--- config.mk ---
export PLATFORM = asap7
export DESIGN_NAME = apb_cmd_master_flat
export DESIGN_NICKNAME = d
export VERILOG_FILES = /design/src/rtl/apb_cmd_master_if.sv /design/src/rtl/apb_cmd_master.sv /design/src/flat_wrapper.sv
export SDC_FILE = /design/constraint.sdc
export NUM_CORES = 1
export LEC_CHECK = 0
export ABC_AREA = 1
export BUFFER_PORTS_ARGS = -buffer_cell BUFx2_ASAP7_75t_R
export CAP_MARGIN = 20
export CORE_ASPECT_RATIO = 0.75
export CORE_MARGIN = 1.5
export CORE_UTILIZATION = 56
export CORNER = TC
export DETAILED_ROUTE_END_ITERATION = 7
export PLACE_DENSITY = 0.95
export SLEW_MARGIN = 20
export SYNTH_ARGS = -nofsm -noshare
export SYNTH_HDL_FRONTEND = slang
export SYNTH_SLANG_ARGS = --single-unit
--- constraint.sdc ---
# times in ps, capacitances in fF
create_clock -name PCLK -period 559 [get_ports PCLK]
set_input_delay 111.8 -clock PCLK [delete_from_list [all_inputs] [get_ports PCLK]]
set_output_delay 111.8 -clock PCLK [all_outputs]
set_load 10 [all_outputs]
--- src/rtl/apb_cmd_master_if.sv ---
// Command/response stream plus APB3 bus bundle for apb_cmd_master.
// master modport is the requester's view; slave is the view of whatever drives the stream and completer.
interface apb_cmd_master_if #(
    parameter int ADDR_W = 32,
    parameter int DATA_W = 32
);
    logic              cmd_valid;
    logic              cmd_ready;
    logic [ADDR_W-1:0] cmd_addr;
    logic              cmd_write;
    logic [DATA_W-1:0] cmd_wdata;

    logic              rsp_valid;
    logic              rsp_ready;
    logic [DATA_W-1:0] rsp_rdata;
    logic              rsp_err;
    logic              rsp_timeout;
    logic              busy;

    logic              PSEL;
    logic              PENABLE;
    logic [ADDR_W-1:0] PADDR;
    logic              PWRITE;
    logic [DATA_W-1:0] PWDATA;
    logic [DATA_W-1:0] PRDATA;
    logic              PREADY;
    logic              PSLVERR;

    modport master (
        input  cmd_valid, cmd_addr, cmd_write, cmd_wdata, rsp_ready,
        input  PRDATA, PREADY, PSLVERR,
        output cmd_ready, rsp_valid, rsp_rdata, rsp_err, rsp_timeout, busy,
        output PSEL, PENABLE, PADDR, PWRITE, PWDATA
    );

    modport slave (
        output cmd_valid, cmd_addr, cmd_write, cmd_wdata, rsp_ready,
        output PRDATA, PREADY, PSLVERR,
        input  cmd_ready, rsp_valid, rsp_rdata, rsp_err, rsp_timeout, busy,
        input  PSEL, PENABLE, PADDR, PWRITE, PWDATA
    );
endinterface

--- src/rtl/apb_cmd_master.sv ---
// APB3 requester: turns one valid/ready command into a SETUP/ACCESS transfer and
// returns read data / error on a valid/ready response, with a bounded wait-state timeout.
//   state  | meaning
//   IDLE   | bus idle, command accepted here only
//   SETUP  | PSEL=1, PENABLE=0, one cycle
//   ACCESS | PSEL=1, PENABLE=1, waiting for PREADY or timeout
//   RESP   | response held until rsp_ready
module apb_cmd_master #(
    parameter int ADDR_W         = 32,
    parameter int DATA_W         = 32,
    parameter int TIMEOUT_CYCLES = 16,
    parameter int TO_W           = 8
) (
    input logic                  PCLK,
    input logic                  PRESETn,
    apb_cmd_master_if.master     bus
);
    typedef enum logic [1:0] {ST_IDLE, ST_SETUP, ST_ACCESS, ST_RESP} state_t;

    localparam bit             TO_EN   = (TIMEOUT_CYCLES != 0);
    localparam logic [TO_W-1:0] TO_LAST = (TIMEOUT_CYCLES == 0) ? '0 : TO_W'(TIMEOUT_CYCLES - 1);

    state_t            r_state;
    state_t            w_state_nxt;
    logic [ADDR_W-1:0] r_paddr;
    logic              r_pwrite;
    logic [DATA_W-1:0] r_pwdata;
    logic [TO_W-1:0]   r_cnt;
    logic [DATA_W-1:0] r_rdata;
    logic              r_err;
    logic              r_timeout;
    logic              w_accept;
    logic              w_complete;
    logic              w_abort;
    logic              w_expired;

    assign w_expired = TO_EN && (r_cnt == TO_LAST);

    always_ff @(posedge PCLK or negedge PRESETn) begin
        if (!PRESETn) r_state <= ST_IDLE;
        else          r_state <= w_state_nxt;
    end

    // Bus strobes decode from r_state alone, so reset drops PSEL without waiting for a clock.
    always_comb begin
        w_state_nxt   = r_state;
        w_accept      = 1'b0;
        w_complete    = 1'b0;
        w_abort       = 1'b0;
        bus.cmd_ready = 1'b0;
        bus.rsp_valid = 1'b0;
        bus.busy      = 1'b1;
        bus.PSEL      = 1'b0;
        bus.PENABLE   = 1'b0;
        case (r_state)
            ST_IDLE: begin
                bus.cmd_ready = 1'b1;
                bus.busy      = 1'b0;
                if (bus.cmd_valid) begin
                    w_accept    = 1'b1;
                    w_state_nxt = ST_SETUP;
                end
            end
            ST_SETUP: begin
                bus.PSEL    = 1'b1;
                w_state_nxt = ST_ACCESS;
            end
            ST_ACCESS: begin
                bus.PSEL    = 1'b1;
                bus.PENABLE = 1'b1;
                if (bus.PREADY) begin
                    w_complete  = 1'b1;
                    w_state_nxt = ST_RESP;
                end else if (w_expired) begin
                    w_abort     = 1'b1;
                    w_state_nxt = ST_RESP;
                end
            end
            ST_RESP: begin
                bus.rsp_valid = 1'b1;
                if (bus.rsp_ready) w_state_nxt = ST_IDLE;
            end
            default: w_state_nxt = ST_IDLE;
        endcase
    end

    always_ff @(posedge PCLK or negedge PRESETn) begin
        if (!PRESETn) begin
            r_paddr   <= '0;
            r_pwrite  <= 1'b0;
            r_pwdata  <= '0;
            r_cnt     <= '0;
            r_rdata   <= '0;
            r_err     <= 1'b0;
            r_timeout <= 1'b0;
        end else begin
            if (w_accept) begin
                r_paddr  <= bus.cmd_addr;
                r_pwrite <= bus.cmd_write;
                r_pwdata <= bus.cmd_wdata;
            end
            if (r_state == ST_SETUP)
                r_cnt <= '0;
            else if (r_state == ST_ACCESS && !bus.PREADY)
                r_cnt <= r_cnt + TO_W'(1);
            if (w_complete) begin
                r_rdata   <= r_pwrite ? '0 : bus.PRDATA;
                r_err     <= bus.PSLVERR;
                r_timeout <= 1'b0;
            end else if (w_abort) begin
                r_rdata   <= '0;
                r_err     <= 1'b1;
                r_timeout <= 1'b1;
            end
        end
    end

    assign bus.PADDR       = r_paddr;
    assign bus.PWRITE      = r_pwrite;
    assign bus.PWDATA      = r_pwdata;
    assign bus.rsp_rdata   = r_rdata;
    assign bus.rsp_err     = r_err;
    assign bus.rsp_timeout = r_timeout;
endmodule
--- src/flat_wrapper.sv ---
// flat-port wrapper written by rule: the top's interface ports become plain ports
module apb_cmd_master_flat 
#(
    parameter int ADDR_W         = 32,
    parameter int DATA_W         = 32,
    parameter int TIMEOUT_CYCLES = 16,
    parameter int TO_W           = 8
)
  (PCLK, PRESETn, bus_cmd_valid, bus_cmd_addr, bus_cmd_write, bus_cmd_wdata, bus_rsp_ready, bus_PRDATA, bus_PREADY, bus_PSLVERR, bus_cmd_ready, bus_rsp_valid, bus_rsp_rdata, bus_rsp_err, bus_rsp_timeout, bus_busy, bus_PSEL, bus_PENABLE, bus_PADDR, bus_PWRITE, bus_PWDATA);
  apb_cmd_master_if #(.ADDR_W(ADDR_W), .DATA_W(DATA_W)) bus_i ();
  input logic PCLK;
  input logic PRESETn;
  input wire logic [$bits(bus_i.cmd_valid)-1:0] bus_cmd_valid;
  input wire logic [$bits(bus_i.cmd_addr)-1:0] bus_cmd_addr;
  input wire logic [$bits(bus_i.cmd_write)-1:0] bus_cmd_write;
  input wire logic [$bits(bus_i.cmd_wdata)-1:0] bus_cmd_wdata;
  input wire logic [$bits(bus_i.rsp_ready)-1:0] bus_rsp_ready;
  input wire logic [$bits(bus_i.PRDATA)-1:0] bus_PRDATA;
  input wire logic [$bits(bus_i.PREADY)-1:0] bus_PREADY;
  input wire logic [$bits(bus_i.PSLVERR)-1:0] bus_PSLVERR;
  output wire logic [$bits(bus_i.cmd_ready)-1:0] bus_cmd_ready;
  output wire logic [$bits(bus_i.rsp_valid)-1:0] bus_rsp_valid;
  output wire logic [$bits(bus_i.rsp_rdata)-1:0] bus_rsp_rdata;
  output wire logic [$bits(bus_i.rsp_err)-1:0] bus_rsp_err;
  output wire logic [$bits(bus_i.rsp_timeout)-1:0] bus_rsp_timeout;
  output wire logic [$bits(bus_i.busy)-1:0] bus_busy;
  output wire logic [$bits(bus_i.PSEL)-1:0] bus_PSEL;
  output wire logic [$bits(bus_i.PENABLE)-1:0] bus_PENABLE;
  output wire logic [$bits(bus_i.PADDR)-1:0] bus_PADDR;
  output wire logic [$bits(bus_i.PWRITE)-1:0] bus_PWRITE;
  output wire logic [$bits(bus_i.PWDATA)-1:0] bus_PWDATA;
  assign bus_i.cmd_valid = bus_cmd_valid;
  assign bus_i.cmd_addr = bus_cmd_addr;
  assign bus_i.cmd_write = bus_cmd_write;
  assign bus_i.cmd_wdata = bus_cmd_wdata;
  assign bus_i.rsp_ready = bus_rsp_ready;
  assign bus_i.PRDATA = bus_PRDATA;
  assign bus_i.PREADY = bus_PREADY;
  assign bus_i.PSLVERR = bus_PSLVERR;
  assign bus_cmd_ready = bus_i.cmd_ready;
  assign bus_rsp_valid = bus_i.rsp_valid;
  assign bus_rsp_rdata = bus_i.rsp_rdata;
  assign bus_rsp_err = bus_i.rsp_err;
  assign bus_rsp_timeout = bus_i.rsp_timeout;
  assign bus_busy = bus_i.busy;
  assign bus_PSEL = bus_i.PSEL;
  assign bus_PENABLE = bus_i.PENABLE;
  assign bus_PADDR = bus_i.PADDR;
  assign bus_PWRITE = bus_i.PWRITE;
  assign bus_PWDATA = bus_i.PWDATA;
  apb_cmd_master #(.ADDR_W(ADDR_W), .DATA_W(DATA_W), .TIMEOUT_CYCLES(TIMEOUT_CYCLES), .TO_W(TO_W)) u_core (.PCLK(PCLK), .PRESETn(PRESETn), .bus(bus_i));
endmodule
--- asap7_excerpts/config.mk ---
# From asap7/config.mk (excerpt)
# A value set with ?= is a default, which the design's own settings replace.
export DONT_USE_CELLS          = *x1p*_ASAP7* *xp*_ASAP7*
export DONT_USE_CELLS          += SDF* ICG*
export IO_PLACER_H             ?= M4
export IO_PLACER_V             ?= M5
export PLACE_DENSITY ?= 0.60
export MIN_ROUTING_LAYER       ?= M2
export MIN_CLK_ROUTING_LAYER   ?= M4
export MAX_ROUTING_LAYER       ?= M7
--- asap7_excerpts/tech.lef ---
# From asap7/lef/asap7_tech_1x_201209.lef (excerpt)
LAYER M2
  TYPE ROUTING ;
  DIRECTION HORIZONTAL ;
  WIDTH 0.018 ;
  PITCH 0.045 0.036 ;
END M2
LAYER M3
  TYPE ROUTING ;
  DIRECTION VERTICAL ;
  PITCH 0.036 ;
  WIDTH 0.018 ;
END M3
LAYER M4
  TYPE ROUTING ;
  DIRECTION HORIZONTAL ;
  PITCH 0.048 ;
  WIDTH 0.024 ;
END M4
LAYER M5
  TYPE ROUTING ;
  DIRECTION VERTICAL ;
  PITCH 0.048 ;
  WIDTH 0.024 ;
END M5
LAYER M6
  TYPE ROUTING ;
  DIRECTION HORIZONTAL ;
  PITCH 0.064 ;
  WIDTH 0.032 ;
END M6
LAYER M7
  TYPE ROUTING ;
  DIRECTION VERTICAL ;
  PITCH 0.064 ;
  WIDTH 0.032 ;
  TYPE ROUTING ;
  DIRECTION VERTICAL ;
END M7
# From asap7/lef/asap7sc7p5t_28_R_1x_220121a.lef (excerpt)
SITE asap7sc7p5t
  CLASS CORE ;
  SIZE 0.054 BY 0.270 ;
END asap7sc7p5t
--- asap7_excerpts/setRC.tcl ---
# From asap7/setRC.tcl (excerpt)
# kohm/um and fF/um, for estimates until the routed wires are extracted.
set_layer_rc -layer M2 -resistance 4.62311E-02 -capacitance 1.84542E-01
set_layer_rc -layer M3 -resistance 3.63251E-02 -capacitance 1.53955E-01
set_layer_rc -layer M4 -resistance 2.03083E-02 -capacitance 1.89434E-01
set_layer_rc -layer M5 -resistance 1.93005E-02 -capacitance 1.71593E-01
set_layer_rc -layer M6 -resistance 1.18619E-02 -capacitance 1.76146E-01
set_layer_rc -layer M7 -resistance 1.25311E-02 -capacitance 1.47030E-01
set_wire_rc -signal -resistance 3.23151E-02 -capacitance 1.73323E-01
set_wire_rc -clock -resistance 5.13971E-02 -capacitance 1.44549E-01
--- asap7_excerpts/cells.lib ---
/* An excerpt, not the whole library; the values are those that the flow read. It holds, for a
   selection of cell families, the type with the most instances after synthesis (run 1). It also
   covers part of the worst setup path after layout (run 1). Some of that path's arcs have their
   delay table, with only the index points near the path's slews and loads. The other tables are
   samples, cut to their first index points. All files have the units and conditions of the first.
   Other cells, attributes and tables are omitted. */
/* asap7/lib/NLDM/asap7sc7p5t_INVBUF_RVT_TT_nldm_220122.lib.gz */
library (asap7sc7p5t_INVBUF_RVT_TT_nldm_211120) {
  delay_model : table_lookup;
  capacitive_load_unit (1,ff);
  leakage_power_unit : "1pW";
  time_unit : "1ps";
  voltage_unit : "1V";
  input_threshold_pct_fall : 50;
  input_threshold_pct_rise : 50;
  nom_temperature : 25;
  nom_voltage : 0.7;
  output_threshold_pct_fall : 50;
  output_threshold_pct_rise : 50;
  slew_lower_threshold_pct_fall : 10;
  slew_lower_threshold_pct_rise : 10;
  slew_upper_threshold_pct_fall : 90;
  slew_upper_threshold_pct_rise : 90;
  operating_conditions (PVT_0P7V_25C) {
    process : 1;
    temperature : 25;
    voltage : 0.7;
  }
  lu_table_template (delay_template_7x7_x1) {
    variable_1 : input_net_transition;
    variable_2 : total_output_net_capacitance;
  }
  cell (BUFx2_ASAP7_75t_R) {
    area : 0.0729;
    pin (Y) {
      direction : output;
      function : "A";
      timing () {
        related_pin : "A";
        timing_sense : positive_unate;
        timing_type : combinational;
        cell_fall (delay_template_7x7_x1) {
          index_1 ("5, 10");
          index_2 ("2.88, 5.76, 11.52, 23.04");
          values ( \
            "21.5177, 26.7805, 36.4587, 55.2937", \
            "23.2247, 28.4881, 38.1668, 57.0363" \
          );
        }
      }
    }
    pin (A) {
      direction : input;
      capacitance : 0.534279;
    }
  }
  cell (INVx1_ASAP7_75t_R) {
    area : 0.04374;
    leakage_power () {
      value : 51.1588;
    }
    pin (Y) {
      direction : output;
      function : "!A";
      timing () {
        related_pin : "A";
        timing_sense : negative_unate;
        timing_type : combinational;
        cell_fall (delay_template_7x7_x1) {
          index_1 ("5, 10, 20, 40, 80");
          index_2 ("0.72, 1.44, 2.88, 5.76");
          values ( \
            "6.00518, 8.39622, 13.0781, 22.4237", \
            "7.71302, 10.1596, 14.8368, 24.1492", \
            "10.1061, 13.3743, 18.4017, 27.697", \
            "13.269, 17.8226, 24.5832, 35.049", \
            "17.3575, 23.7179, 33.1966, 47.1425" \
          );
        }
      }
    }
    pin (A) {
      direction : input;
      capacitance : 0.619928;
    }
  }
}
/* asap7/lib/NLDM/asap7sc7p5t_SEQ_RVT_TT_nldm_220123.lib */
library (asap7sc7p5t_SEQ_RVT_TT_nldm_220123) {
  lu_table_template (delay_template_7x7) {
    variable_1 : input_net_transition;
    variable_2 : total_output_net_capacitance;
  }
  power_lut_template (passive_power_template_7x1) {
    variable_1 : input_transition_time;
  }
  cell (DFFASRHQNx1_ASAP7_75t_R) {
    area : 0.37908;
    leakage_power () {
      value : 288.555;
    }
    pin (QN) {
      direction : output;
      function : "IQN";
      timing () {
        related_pin : "CLK";
        timing_sense : non_unate;
        timing_type : rising_edge;
        cell_rise (delay_template_7x7) {
          index_1 ("20, 40, 80");
          index_2 ("5.76, 11.52, 23.04");
          values ( \
            "84.197, 108.496, 154.343", \
            "89.7751, 114.05, 160.054", \
            "97.6775, 121.97, 167.944" \
          );
        }
      }
    }
    pin (CLK) {
      direction : input;
      capacitance : 0.462899;
      internal_power () {
        when : "(!D * !RESETN * !SETN * !QN)";
        rise_power (passive_power_template_7x1) {
          index_1 ("5, 10");
          values ( \
            "0.267014, 0.264108" \
          );
        }
      }
    }
    pin (D) {
      direction : input;
      capacitance : 0.561679;
    }
    pin (RESETN) {
      direction : input;
      capacitance : 0.73979;
    }
    pin (SETN) {
      direction : input;
      capacitance : 1.07945;
    }
    ff (IQN,IQNN) {
      clear : "!SETN";
      clocked_on : "CLK";
      next_state : "!D";
      preset : "!RESETN";
    }
  }
}
/* asap7/lib/NLDM/asap7sc7p5t_SIMPLE_RVT_TT_nldm_211120.lib.gz */
library (asap7sc7p5t_SIMPLE_RVT_TT_nldm_211120) {
  lu_table_template (delay_template_7x7_x1) {
    variable_1 : input_net_transition;
    variable_2 : total_output_net_capacitance;
  }
  cell (AND2x2_ASAP7_75t_R) {
    area : 0.08748;
    pin (Y) {
      direction : output;
      function : "(A * B)";
      timing () {
        related_pin : "B";
        timing_sense : positive_unate;
        timing_type : combinational;
        cell_rise (delay_template_7x7_x1) {
          index_1 ("20, 40, 80, 160");
          index_2 ("1.44, 2.88");
          values ( \
            "24.0901, 27.6689", \
            "29.1856, 32.8519", \
            "35.9253, 39.6315", \
            "44.7857, 48.6958" \
          );
        }
      }
    }
    pin (A) {
      direction : input;
      capacitance : 0.483326;
    }
    pin (B) {
      direction : input;
      capacitance : 0.526322;
    }
  }
  cell (NAND2x2_ASAP7_75t_R) {
    area : 0.1458;
    pin (Y) {
      direction : output;
      function : "(!A) + (!B)";
      timing () {
        related_pin : "B";
        timing_sense : negative_unate;
        timing_type : combinational;
        cell_rise (delay_template_7x7_x1) {
          index_1 ("10, 20, 40");
          index_2 ("5.76, 11.52");
          values ( \
            "19.2224, 30.8196", \
            "22.8014, 34.3481", \
            "30.0821, 42.0118" \
          );
        }
      }
    }
    pin (A) {
      direction : input;
      capacitance : 1.92205;
    }
    pin (B) {
      direction : input;
      capacitance : 2.03952;
    }
  }
  cell (NOR2x1_ASAP7_75t_R) {
    area : 0.08748;
    leakage_power () {
      value : 82.0628;
    }
    pin (Y) {
      direction : output;
      function : "(!A * !B)";
    }
    pin (A) {
      direction : input;
      capacitance : 1.00136;
    }
    pin (B) {
      direction : input;
      capacitance : 1.01718;
    }
  }
}
== The excerpt's cells in the synthesized netlist (run 1) ==
{| class="wikitable"
|+ Instances and area
! library cell !! count !! total area (um^2)
|-
| INVx1 || 113 || 4.943
|-
| DFFASRHQNx1 || 109 || 41.320
|-
| NOR2x1 || 77 || 6.736
|-
| BUFx2 || 13 || 0.948
|-
| NAND2x2 || 4 || 0.583
|-
| AND2x2 || 4 || 0.350
|-
| other types (22) || 188 || 21.141
|-
| total || 508 || 76.020
|}

== Worst setup path after layout (run 1), arc by arc ==
Loads are pin plus wire capacitance. Wire resistance can move a delay away from a plain table lookup.

* Kind: reg-to-output
* Clock arrival at the launching flip-flop: 66.2 ps

{| class="wikitable"
|+ Arc by arc
! library cell !! pins !! edge in and out !! wire delay to the input (ps) !! input transition (ps) !! fanout !! load capacitance (fF) !! cell delay (ps)
|-
| DFFASRHQNx1 || CLK->QN || rise->rise || 0.0 || 31.8 || 6 || 6.09 || 88.8
|-
| INVx1 || A->Y || rise->fall || 0.2 || 67.4 || 2 || 3.39 || 32.6
|-
| NAND2x2 || B->Y || fall->rise || 0.3 || 38.7 || 6 || 7.09 || 31.9
|-
| AND2x2 || B->Y || rise->rise || 0.2 || 49.7 || 2 || 2.08 || 32.4
|-
| INVx1 || A->Y || rise->fall || 0.2 || 15.7 || 1 || 0.70 || 9.0
|-
| BUFx2 || A->Y || fall->fall || 0.1 || 9.0 || 1 || 10.17 || 35.0
|}

* Arrival: 297.7 ps
* Data required time: 447.2 ps
* Slack: 149.5 ps

==> results of run 1 <==
[per-layer routing]
metal | vias to the layer above | routed length (um)
M2 | 2824 | 536
M4 | 146 | 202
M3 | 444 | 856
M7 | - | 0
M6 | 0 | 0
M5 | 0 | 134
M1 | 2048 | -
[area by class of cell]
class                   instances  area, um2
inverters                     115       5.10
well taps                      72       2.10
clock inverters                 5      0.744
clock buffers                  11       1.17
multi-input cells             257       27.0
fillers                       635       31.0
tie cells                     109       4.77
flip-flops and latches        109       41.3
repair buffers                214       17.0
[flip-flops by register name, indices dropped and copies added, names as in the netlist]
signal	flops
u_core.bus.PWDATA	32
u_core.bus.PADDR	32
u_core.bus.rsp_timeout	1
u_core.bus.rsp_rdata	32
u_core.bus.PWRITE	1
u_core.r_state	2
u_core.bus.rsp_err	1
u_core.r_cnt	8
[through the flow]
step | setup WS (ps) | hold slack, ps | total power (W)
2_1_floorplan | 255 | 54.9 | 0.00113
3_3_place_gp | 217 | 56.7 | 0.00128
3_5_place_dp | 206 | 57.0 | 0.00129
4_1_cts | 147 | 55.8 | 0.00141
5_1_grt | 137 | 26.7 | 0.00146
6_report | 149 | 30.8 | 0.00141
[where the power goes]
group	total (W)	internal [W]	leakage (nW)	switching [W]
clock network	0.000122	0.0000431	2.04	0.0000789
logic	0.000852	0.000243	43.6	0.000609
registers	0.000439	0.000356	18.1	0.0000825
[synthesized netlist by cell type]
| cell | number | area share (%) |
|---|---|---|
| OAI22x1_ASAP7_75t_R | 1 | 0.19 |
| AO31x2_ASAP7_75t_R | 1 | 0.31 |
| XOR2x2_ASAP7_75t_R | 1 | 0.21 |
| AND2x2_ASAP7_75t_R | 4 | 0.46 |
| BUFx4f_ASAP7_75t_R | 5 | 0.77 |
| BUFx3_ASAP7_75t_R | 2 | 0.23 |
| AOI22x1_ASAP7_75t_R | 1 | 0.19 |
| AO22x1_ASAP7_75t_R | 1 | 0.17 |
| OA21x2_ASAP7_75t_R | 1 | 0.13 |
| OR3x1_ASAP7_75t_R | 1 | 0.12 |
| NAND2x2_ASAP7_75t_R | 4 | 0.77 |
| BUFx6f_ASAP7_75t_R | 6 | 1.2 |
| DFFASRHQNx1_ASAP7_75t_R | 109 | 54 |
| INVx2_ASAP7_75t_R | 1 | 0.077 |
| AOI21x1_ASAP7_75t_R | 8 | 1.2 |
| NAND3x1_ASAP7_75t_R | 32 | 6.8 |
| NAND2x1_ASAP7_75t_R | 12 | 1.4 |
| AND3x1_ASAP7_75t_R | 3 | 0.35 |
| INVx1_ASAP7_75t_R | 113 | 6.5 |
| OR2x2_ASAP7_75t_R | 1 | 0.12 |
| TIEHIx1_ASAP7_75t_R | 1 | 0.058 |
| OAI21x1_ASAP7_75t_R | 36 | 5.5 |
| NOR2x2_ASAP7_75t_R | 3 | 0.58 |
| INVx5_ASAP7_75t_R | 1 | 0.13 |
| AO21x1_ASAP7_75t_R | 69 | 7.9 |
| NOR2x1_ASAP7_75t_R | 77 | 8.9 |
| XNOR2x2_ASAP7_75t_R | 1 | 0.21 |
| BUFx2_ASAP7_75t_R | 13 | 1.2 |
[path summary, 6_finish.rpt]
| path | cells past startpoint | start | to | slack (ps) |
|---|---|---|---|---|
| min in group PCLK | 1 | u_core.bus.rsp_rdata[26]$_DFFE_PN0P_ | u_core.bus.rsp_rdata[26]$_DFFE_PN0P_ | 55 |
| hold / removal | 1 | PRESETn | u_core.r_cnt[7]$_DFFE_PN0P_ | 31 |
| max in group asynchronous | 3 | PRESETn | u_core.bus.PADDR[20]$_DFFE_PN0P_ | 420 |
| hold reg to reg | 1 | u_core.bus.rsp_rdata[26]$_DFFE_PN0P_ | u_core.bus.rsp_rdata[26]$_DFFE_PN0P_ | 55 |
| setup reg to reg | 5 | u_core.r_state[1]$_DFFE_PN0P_ | u_core.bus.rsp_rdata[27]$_DFFE_PN0P_ | 227 |
| setup / recovery | 5 | u_core.r_state[0]$_DFFE_PN0P_ | bus_PSEL | 149 |
[cell families after synthesis]
logic type	synth area share [%]
buffers and inverters	10.1
and+or+nand+nor	19.4
AOI/OAI and AO/OA	15.7
DFF	54.4
xor gates and xnor gates	0.422
other	0.0575
==> qor_table.md, run 1 <==
| Stage | Parameter | This run |
|:---|:---|:---|
| synthesis | Share of the yosys chip area belonging to registers | 54.4% |
| synthesis | Post-synthesis instance area | 76.0 um2 |
| clocking | Postcts setup bufs | 0 |
| setup path | Startpoint types | flip-flop |
| grt | M4 Use GR | 3.40% |
| final layout | Final non-filler cell area | 99.2 um2 |
| sta | Finish-stage setup viols | 0 |
| sta | Total Negative Setup Slacks | 0 ps |
| route | Vias per cell | 6.12 |
| sta | Worst-case headroom to the max-slew limit | 22.4% |
| setup path | Max FO, Critical Path | 6 |
| floorplanning | I/O pin count | 207 |
| clocking | Maximum buffer depth of the clock tree | 2 |
| placement | Detailed-placement wirelength estimate | 1.38 mm |
| grt | M3 layer usage reported by global route | 20.3% |
| setup path | Cell family with most CP delay | flip-flops |
| setup path | Worst endpoint required time | 447 ps |
| final layout | Most frequent standard cell in the layout excluding fill and tap cells | BUFx2_ASAP7_75t_R |
| final layout | Final core utilization | 76.2% |
| final layout | Fraction of layout instances using a drive strength above 1 | 30.2% |
| floorplanning | Initial Utilization | 58.4% |
| route | Final WL | 1.73 mm |
| route | DR DRC count | 0 |
| synthesis | Mapped Cells | 508 |
| sta | Measured slew at the worst slew-check pin | 248 ps |
| clocking | Clock tree from TritonCTS | built |
| route | Number of optimization iterations in the first detailed-route pass | 4 |
| clocking | Clock latency on the worst-skew pair | 67 ps |
| sta | Minimum clock period after layout | 410 ps |
| placement | Placed standard-cell area | 95.8 um2 |
| run | # Max-Cap Violations | 0 |
| power and ir drop | Cell area power density | 14200 nW/um2 |
| sta | Slew Limit Fails | 0 |
| setup path | Chain of cells forming the critical path | INVx1 -> NAND2x2 -> AND2x2 -> INVx1 -> BUFx2 |
| synthesis | Post-synth cell types | 28 |
| synthesis | Flops & latches, synth | 109 |
| power and ir drop | Worst supply voltage drop on vdd | 5.19 mV |
| clocking | Deepest level of the CTS H-tree | 3 |
| setup path | Setup Crit Path Kind | flip-flop to output pin |
| placement | Port-buffer cells | 206 |
| grt | Vias in the first global route | 5306 |
| setup path | Slowest-stage cell, CP | DFFASRHQNx1_ASAP7_75t_R |
| final layout | Commonest non-fill, non-tap cells in the layout | 206 x BUFx2_ASAP7_75t_R, 113 x INVx1_ASAP7_75t_R, 109 x DFFASRHQNx1_ASAP7_75t_R, 109 x TIEHIx1_ASAP7_75t_R, 77 x NOR2x1_ASAP7_75t_R |
| setup path | Worst endpoint data arrival time | 298 ps |
| route | Iteration-0 DRC count of the detailed router | 135 |
| synthesis | Post-Syn Area per Cell | 0.150 um2 |
| sta | Period utilisation layout | 73.3% |
| final layout | Area growth from synthesis to final layout | 30.5% |
| sta | Worst Skew | 5.45 ps |
| grt | Global-route wire length before repair | 2.67 mm |
| setup path | Crit end category | output pin |
| hold path | Worst hold path class | input pin to async pin |
| route | Routed vias | 5462 |
| floorplanning | Core area | 130 um2 |
| route | Wirelength per Cell | 1.94 um |
| floorplanning | Horizontal die dimension | 16.5 um |
| clocking | Post-CTS Hold Fix Bufs | 0 |
| placement | Routability congestion estimate | 0.565 |
| sta | RSZ-0062 raised after global routing | false |
| clocking | TritonCTS Buffers | 9 |
| clocking | Reg clk slew, reported paths | 32 ps |
| grt | Routing usage on M2 | 19.9% |
| setup path | Most common cell on crit path | INVx1_ASAP7_75t_R |
| sta | Max Freq | 2440 MHz |
| synthesis | Total number of yosys warnings | 1 |
| outcome | Outcome | finished, final reports clean |
| grt | Total global routing overflow | 0 |
| grt | Top Usage Layer GRT | M3 |
| grt | Largest net degree at the start of global routing | 131 |
| floorplanning | # rows | 36 |
| grt | Total routing resource utilization after global routing | 9.64% |
| floorplanning | Die boundary height | 13.1 um |
| route | Residual antenna-violating net count after detailed routing | 0 |
| final layout | Count of inserted antenna diode cells | 0 |
| power and ir drop | P_leak | 63.8 nW |
| clocking | Number of cells upsized or downsized after cts | 0 |
| final layout | Fin nets | 918 |
| setup path | Worst Path Buf+Inv | 3 |
| final layout | Final Instance Count excl. Fillers | 892 |
| floorplanning | DIE AREA | 215 um2 |
| placement | Placed Cells | 872 |
| clocking | CTS Sinks | 109 |
| sta | Hold Vio Cnt, Final | 0 |
| setup path | Biggest cell delay along the critical path | 89 ps |
| clocking | Buffer type at the clock tree root | BUFx4_ASAP7_75t_R |
Note: power is estimated with default switching activity, not from simulation.
==> run 2: changes to the inputs <==
--- a/config.mk
+++ b/config.mk
@@ -10,10 +10,10 @@
 export CAP_MARGIN = 20
 export CORE_ASPECT_RATIO = 0.75
 export CORE_MARGIN = 1.5
-export CORE_UTILIZATION = 56
+export CORE_UTILIZATION = 52
 export CORNER = TC
 export DETAILED_ROUTE_END_ITERATION = 7
-export PLACE_DENSITY = 0.95
+export PLACE_DENSITY = 0.91
 export SLEW_MARGIN = 20
 export SYNTH_ARGS = -nofsm -noshare
 export SYNTH_HDL_FRONTEND = slang
==> constraint.sdc (replaced) <==
# times in ps, capacitances in fF
create_clock -name PCLK -period 410 [get_ports PCLK]
set_input_delay 82 -clock PCLK [delete_from_list [all_inputs] [get_ports PCLK]]
set_output_delay 82 -clock PCLK [all_outputs]
set_load 10 [all_outputs]
==> qor_table.md, run 2 (synthesized netlist as in run 1, its figures left out) <==
| Stage | Parameter | This run |
|:---|:---|:---|
| outcome | Outcome | finished, final reports clean |
| clocking | Clock latency on the worst-skew pair | 68 ps |
| sta | Slew Limit Fails | 0 |
| setup path | Slowest-stage cell, CP | DFFASRHQNx1_ASAP7_75t_R |
| final layout | Area growth from synthesis to final layout | 29.9% |
| setup path | Cell family with most CP delay | flip-flops |
| grt | Global-route wire length before repair | 2.59 mm |
| route | Number of optimization iterations in the first detailed-route pass | 4 |
| floorplanning | DIE AREA | 228 um2 |
| setup path | Worst endpoint data arrival time | 295 ps |
| sta | Period utilisation layout | 92.0% |
| route | Wirelength per Cell | 1.86 um |
| final layout | Area occupied by multi-input gates | 27.0 um2 |
| power and ir drop | Worst supply voltage drop on vdd | 8.59 mV |
| route | Wire length on M2 | 556 um |
| clocking | TritonCTS Buffers | 9 |
| clocking | Deepest level of the CTS H-tree | 3 |
| route | Residual antenna-violating net count after detailed routing | 0 |
| final layout | Filler cell count | 723 |
| sta | Max Freq | 2650 MHz |
| power and ir drop | P_leak | 61.6 nW |
| run | # Max-Cap Violations | 0 |
| route | Routed vias | 5430 |
| setup path | Worst endpoint required time | 328 ps |
| route | M3 wirelength from detailed routing | 765 um |
| setup path | Setup Crit Path Kind | flip-flop to output pin |
| setup path | Worst Path Buf+Inv | 3 |
| clocking | Maximum buffer depth of the clock tree | 2 |
| clocking | Number of cells upsized or downsized after cts | 0 |
| grt | Total routing resource utilization after global routing | 8.87% |
| setup path | R2R Setup Slk | 115 ps |
| route | DR DRC count | 0 |
| clocking | Clock tree from TritonCTS | built |
| final layout | Count of inserted antenna diode cells | 0 |
| power and ir drop | Final total power | 0.00191 W |
| route | Final WL | 1.66 mm |
| clocking | Reg clk slew, reported paths | 38 ps |
| setup path | Launch point of the worst reg-to-reg path | u_core.r_state[1]$_DFFE_PN0P_ |
| sta | Measured slew at the worst slew-check pin | 185 ps |
| final layout | Fraction of layout instances using a drive strength above 1 | 30.2% |
| clocking | Post-CTS Hold Fix Bufs | 0 |
| floorplanning | # rows | 38 |
| setup path | Chain of cells forming the critical path | INVx1 -> NAND2x2 -> AND2x2 -> INVx1 -> BUFx2 |
| clocking | CTS Sinks | 109 |
| sta | Finish-stage setup viols | 0 |
| floorplanning | I/O pin count | 207 |
| sta | Minimum clock period after layout | 377 ps |
| setup path | Crit path from | u_core.r_state[0]$_DFFE_PN0P_ |
| setup path | Startpoint types | flip-flop |
| floorplanning | Initial Utilization | 53.2% |
| placement | Detailed-placement wirelength estimate | 1.35 mm |
| grt | Largest net degree at the start of global routing | 91 |
| power and ir drop | Cell area power density | 19300 nW/um2 |
| floorplanning | Die boundary height | 13.5 um |
| placement | Placed standard-cell area | 96.5 um2 |
| grt | Vias in the first global route | 5087 |
| sta | RSZ-0062 raised after global routing | false |
| route | Vias per cell | 6.06 |
| hold path | Source of the worst hold timing path | bus_cmd_wdata[3] |
| grt | Total global routing overflow | 0 |
| route | Iteration-0 DRC count of the detailed router | 125 |
| sta | Worst Skew | 5.24 ps |
| route | M4 Routed Length | 190 um |
| setup path | Biggest cell delay along the critical path | 89 ps |
| floorplanning | Core area | 143 um2 |
| placement | Routability congestion estimate | 0.540 |
| setup path | Crit end category | output pin |
| setup path | Max FO, Critical Path | 6 |
| sta | Hold Vio Cnt, Final | 0 |
| placement | Port-buffer cells | 206 |
| final layout | Commonest non-fill, non-tap cells in the layout | 205 x BUFx2_ASAP7_75t_R, 113 x INVx1_ASAP7_75t_R, 109 x DFFASRHQNx1_ASAP7_75t_R, 109 x TIEHIx1_ASAP7_75t_R, 77 x NOR2x1_ASAP7_75t_R |
| sta | Worst-case headroom to the max-slew limit | 42.1% |
| clocking | Buffer type at the clock tree root | BUFx4_ASAP7_75t_R |
| final layout | Fin nets | 919 |
| setup path | Most common cell on crit path | INVx1_ASAP7_75t_R |
| clocking | Postcts setup bufs | 0 |
| final layout | Most frequent standard cell in the layout excluding fill and tap cells | BUFx2_ASAP7_75t_R |
| final layout | Storage element area | 41.3 um2 |
| final layout | Final non-filler cell area | 98.7 um2 |
| floorplanning | Horizontal die dimension | 17.0 um |
| sta | Total Negative Setup Slacks | 0 ps |
| hold path | Worst hold path class | input pin to flip-flop |
## run 2: cell types whose count changed in the layout (fill, tap and decap cells not counted), sizes merged
cell	delta
INV	-1
BUF	-1
CKINVDC	+2
## run 2: path summary, 6_finish.rpt
path / depth (start not counted) / endpoint
setup / recovery: 5 / bus_PSEL
hold / removal: 2 / u_core.bus.PWDATA[3]$_DFFE_PN0P_
setup reg to reg: 4 / u_core.bus.PADDR[14]$_DFFE_PN0P_
hold reg to reg: 1 / u_core.bus.rsp_rdata[4]$_DFFE_PN0P_
max in group asynchronous: 2 / u_core.bus.rsp_rdata[12]$_DFFE_PN0P_
min in group asynchronous: 1 / u_core.bus.PADDR[4]$_DFFE_PN0P_
## run 2: cell type report
cell class	instances	area share [%]
sequential	109	41.9
multi-input combinational	257	27.3
timing repair buffer	215	16.3
inverter	115	5.17
tie	109	4.83
tap	76	2.24
clock inverter	6	1.33
clock buffer	9	0.930
## run 2: layer usage
metal  up-vias  GRT usage, %  part of all wire, %
M7           -             0                    0
M6           0             0                    0
M5           0          4.62                  9.1
M4         146          3.73                   11
M3         422          16.9                   46
M2        2813          18.7                   33
M1        2049             -                    -
## run 2: through the flow
step	instances	util (%)	worst slack [ps]	hold WS [ps]
2_1_floorplan	616	-	136	54.9
3_3_place_gp	881	67.5	112	56.3
3_5_place_dp	881	67.5	111	56.8
4_1_cts	896	69.1	29.3	23.8
5_1_grt	896	69.1	20.0	20.9
6_report	896	69.1	32.8	23.9
## run 2: power breakdown
part	leakage, nW	switching [W]	internal [W]
clock	1.93	0.000113	0.0000507
combinational	41.5	0.000826	0.000322
sequential	18.1	0.000110	0.000486
total	61.6	0.00105	0.000858
==> run 3: changes to the inputs <==
--- a/config.mk
+++ b/config.mk
@@ -9,11 +9,13 @@
 export BUFFER_PORTS_ARGS = -buffer_cell BUFx2_ASAP7_75t_R
 export CAP_MARGIN = 20
 export CORE_ASPECT_RATIO = 0.75
-export CORE_MARGIN = 1.5
+export CORE_MARGIN = 1.2
 export CORE_UTILIZATION = 52
 export CORNER = TC
 export DETAILED_ROUTE_END_ITERATION = 7
 export PLACE_DENSITY = 0.91
+export REMOVE_ABC_BUFFERS = 1
+export SKIP_LAST_GASP = 1
 export SLEW_MARGIN = 20
 export SYNTH_ARGS = -nofsm -noshare
 export SYNTH_HDL_FRONTEND = slang
==> qor_table.md, run 3 (synthesized netlist as in run 1, its figures left out) <==
| Stage | Parameter | This run |
|:---|:---|:---|
| outcome | Outcome | finished, final reports clean |
| sta | Period utilisation layout | 91.9% |
| grt | Global-route wire length before repair | 2.46 mm |
| power and ir drop | Cell area power density | 19400 nW/um2 |
| setup path | Biggest cell delay along the critical path | 89 ps |
| setup path | Max FO, Critical Path | 6 |
| sta | Measured slew at the worst slew-check pin | 177 ps |
| route | Wirelength per Cell | 1.74 um |
| final layout | Storage element area | 41.3 um2 |
| final layout | Filler cell count | 773 |
| final layout | Fraction of layout instances using a drive strength above 1 | 30.2% |
| setup path | Slowest-stage cell, CP | DFFASRHQNx1_ASAP7_75t_R |
| run | # Max-Cap Violations | 0 |
| floorplanning | I/O pin count | 207 |
| placement | Placed standard-cell area | 96.4 um2 |
| setup path | Crit path from | u_core.r_state[0]$_DFFE_PN0P_ |
| power and ir drop | Worst supply voltage drop on vdd | 6.45 mV |
| route | Vias per cell | 5.98 |
| setup path | Setup Crit Path Kind | flip-flop to output pin |
| setup path | Most common cell on crit path | INVx1_ASAP7_75t_R |
| placement | Detailed-placement wirelength estimate | 1.25 mm |
| clocking | Post-CTS Hold Fix Bufs | 0 |
| setup path | R2R Setup Slk | 116 ps |
| setup path | Launch point of the worst reg-to-reg path | u_core.r_state[1]$_DFFE_PN0P_ |
| hold path | WHS Endpoint | u_core.bus.PADDR[12]$_DFFE_PN0P_ |
| setup path | Cell family with most CP delay | flip-flops |
| sta | Minimum clock period after layout | 377 ps |
| final layout | Fin nets | 917 |
| setup path | Worst endpoint data arrival time | 295 ps |
| setup path | Worst endpoint required time | 328 ps |
| sta | Slew Limit Fails | 0 |
| placement | Placed Cells | 879 |
| clocking | Clock tree from TritonCTS | built |
| grt | Total global routing overflow | 0 |
| clocking | Deepest level of the CTS H-tree | 3 |
| route | Routed vias | 5354 |
| floorplanning | DIE AREA | 211 um2 |
| floorplanning | Initial Utilization | 53.4% |
| sta | Worst Skew | 4.55 ps |
| sta | Finish-stage setup viols | 0 |
| route | Iteration-0 DRC count of the detailed router | 153 |
| final layout | Final Instance Count excl. Fillers | 895 |
| setup path | Count of cell instances traversed by the critical path | 5 |
| placement | Routability congestion estimate | 0.538 |
| clocking | Postcts setup bufs | 0 |
| final layout | Count of inserted antenna diode cells | 0 |
| final layout | Most frequent standard cell in the layout excluding fill and tap cells | BUFx2_ASAP7_75t_R |
| clocking | TritonCTS Buffers | 9 |
| power and ir drop | P_leak | 61.3 nW |
| sta | Hold Vio Cnt, Final | 0 |
| floorplanning | Horizontal die dimension | 16.4 um |
| route | Number of optimization iterations in the first detailed-route pass | 3 |
| setup path | Critical register-to-register path endpoint | u_core.bus.rsp_rdata[24]$_DFFE_PN0P_ |
| clocking | Reg clk slew, reported paths | 35 ps |
| hold path | Worst hold path class | input pin to flip-flop |
| clocking | Maximum buffer depth of the clock tree | 2 |
| setup path | Worst Path Buf+Inv | 3 |
| clocking | Buffer type at the clock tree root | BUFx4_ASAP7_75t_R |
| final layout | Commonest non-fill, non-tap cells in the layout | 206 x BUFx2_ASAP7_75t_R, 113 x INVx1_ASAP7_75t_R, 109 x DFFASRHQNx1_ASAP7_75t_R, 109 x TIEHIx1_ASAP7_75t_R, 77 x NOR2x1_ASAP7_75t_R |
| setup path | Chain of cells forming the critical path | INVx1 -> NAND2x2 -> AND2x2 -> INVx1 -> BUFx2 |
| grt | Vias in the first global route | 4970 |
| hold path | Hold Path Stages | 2 |
| sta | Worst-case headroom to the max-slew limit | 44.7% |
| grt | Total routing resource utilization after global routing | 9.08% |
| route | Final WL | 1.56 mm |
| clocking | Number of cells upsized or downsized after cts | 0 |
| clocking | Clock latency on the worst-skew pair | 67 ps |
| setup path | Startpoint types | flip-flop |
| final layout | Area occupied by multi-input gates | 27.0 um2 |
| final layout | Area growth from synthesis to final layout | 28.8% |
| power and ir drop | Final total power | 0.00190 W |
| floorplanning | Core area | 142 um2 |
| floorplanning | # rows | 38 |
| final layout | Final non-filler cell area | 97.9 um2 |
| sta | Max Freq | 2650 MHz |
| sta | RSZ-0062 raised after global routing | false |
| grt | Largest net degree at the start of global routing | 73 |
| route | Residual antenna-violating net count after detailed routing | 0 |
| clocking | CTS Sinks | 109 |
| setup path | Crit end category | output pin |
| placement | Port-buffer cells | 206 |
| setup path | R2r worst-path depth | 6 |
| hold path | Source of the worst hold timing path | bus_cmd_addr[12] |
| floorplanning | Die boundary height | 12.9 um |
| route | DR DRC count | 0 |
[run 3: cell types whose count changed in the layout (fill, tap and decap cells not counted)]
cell | previous run | this run
BUFx10_ASAP7_75t_R | 1 | 0
BUFx2_ASAP7_75t_R | 205 | 206
BUFx3_ASAP7_75t_R | 6 | 2
BUFx6f_ASAP7_75t_R | 3 | 6
CKINVDCx5p33_ASAP7_75t_R | 1 | 0
CKINVDCx6p67_ASAP7_75t_R | 2 | 0
INVx3_ASAP7_75t_R | 0 | 1
INVx5_ASAP7_75t_R | 1 | 2
INVx6_ASAP7_75t_R | 1 | 2
[run 3: cell type report]
| cell class | instances | area share (%) |
|---|---|---|
| inverter | 115 | 5.21 |
| tie | 109 | 4.87 |
| clock inverter | 6 | 0.595 |
| timing repair buffer | 213 | 16.3 |
| tap | 76 | 2.26 |
| sequential | 109 | 42.2 |
| multi-input combinational | 257 | 27.5 |
| clock buffer | 10 | 1.01 |
[run 3: worst register-to-register path: cells and delay by family, from the launching register on]
kind	cells	stage delay, ps
flops	1	91
simple gates	3	114
buf+inv	2	67
compound gates	1	16
[run 3: stage by stage]
stage               hold slack (ps)  TNS (ps)  utilization [%]  setup WS (ps)
floorplan                      55.1    -14433                -           -222
global placement               56.7         0             67.7            112
detailed placement             56.7         0             67.7            110
CTS                            27.6         0             68.8           31.2
global route                   23.9         0             68.8           20.1
finish                         29.2         0             68.8           33.2
[run 3: power by group]
group	switching (W)	internal (W)
sequential	0.000108	0.000486
combinational	0.000826	0.000320
clock	0.000106	0.0000508
total	0.00104	0.000857
[run 3: metal layers]
metal	up-vias	global-route usage, %	routed length (um)
M7	-	0	0
M6	0	0	0
M5	0	3.98	119
M4	123	4.05	216
M3	399	16.5	681
M2	2786	20.7	539
M1	2046	-	-
[run 3: how the worst max path moves through the flow]
stage                                           end  slack (ps)
finish                                     bus_PSEL          33
global route                               bus_PSEL          20
CTS                                        bus_PSEL          31
detailed placement                         bus_PSEL         110
global placement                           bus_PSEL         112
floorplan           u_core.bus.PADDR[0]$_DFFE_PN0P_        -222
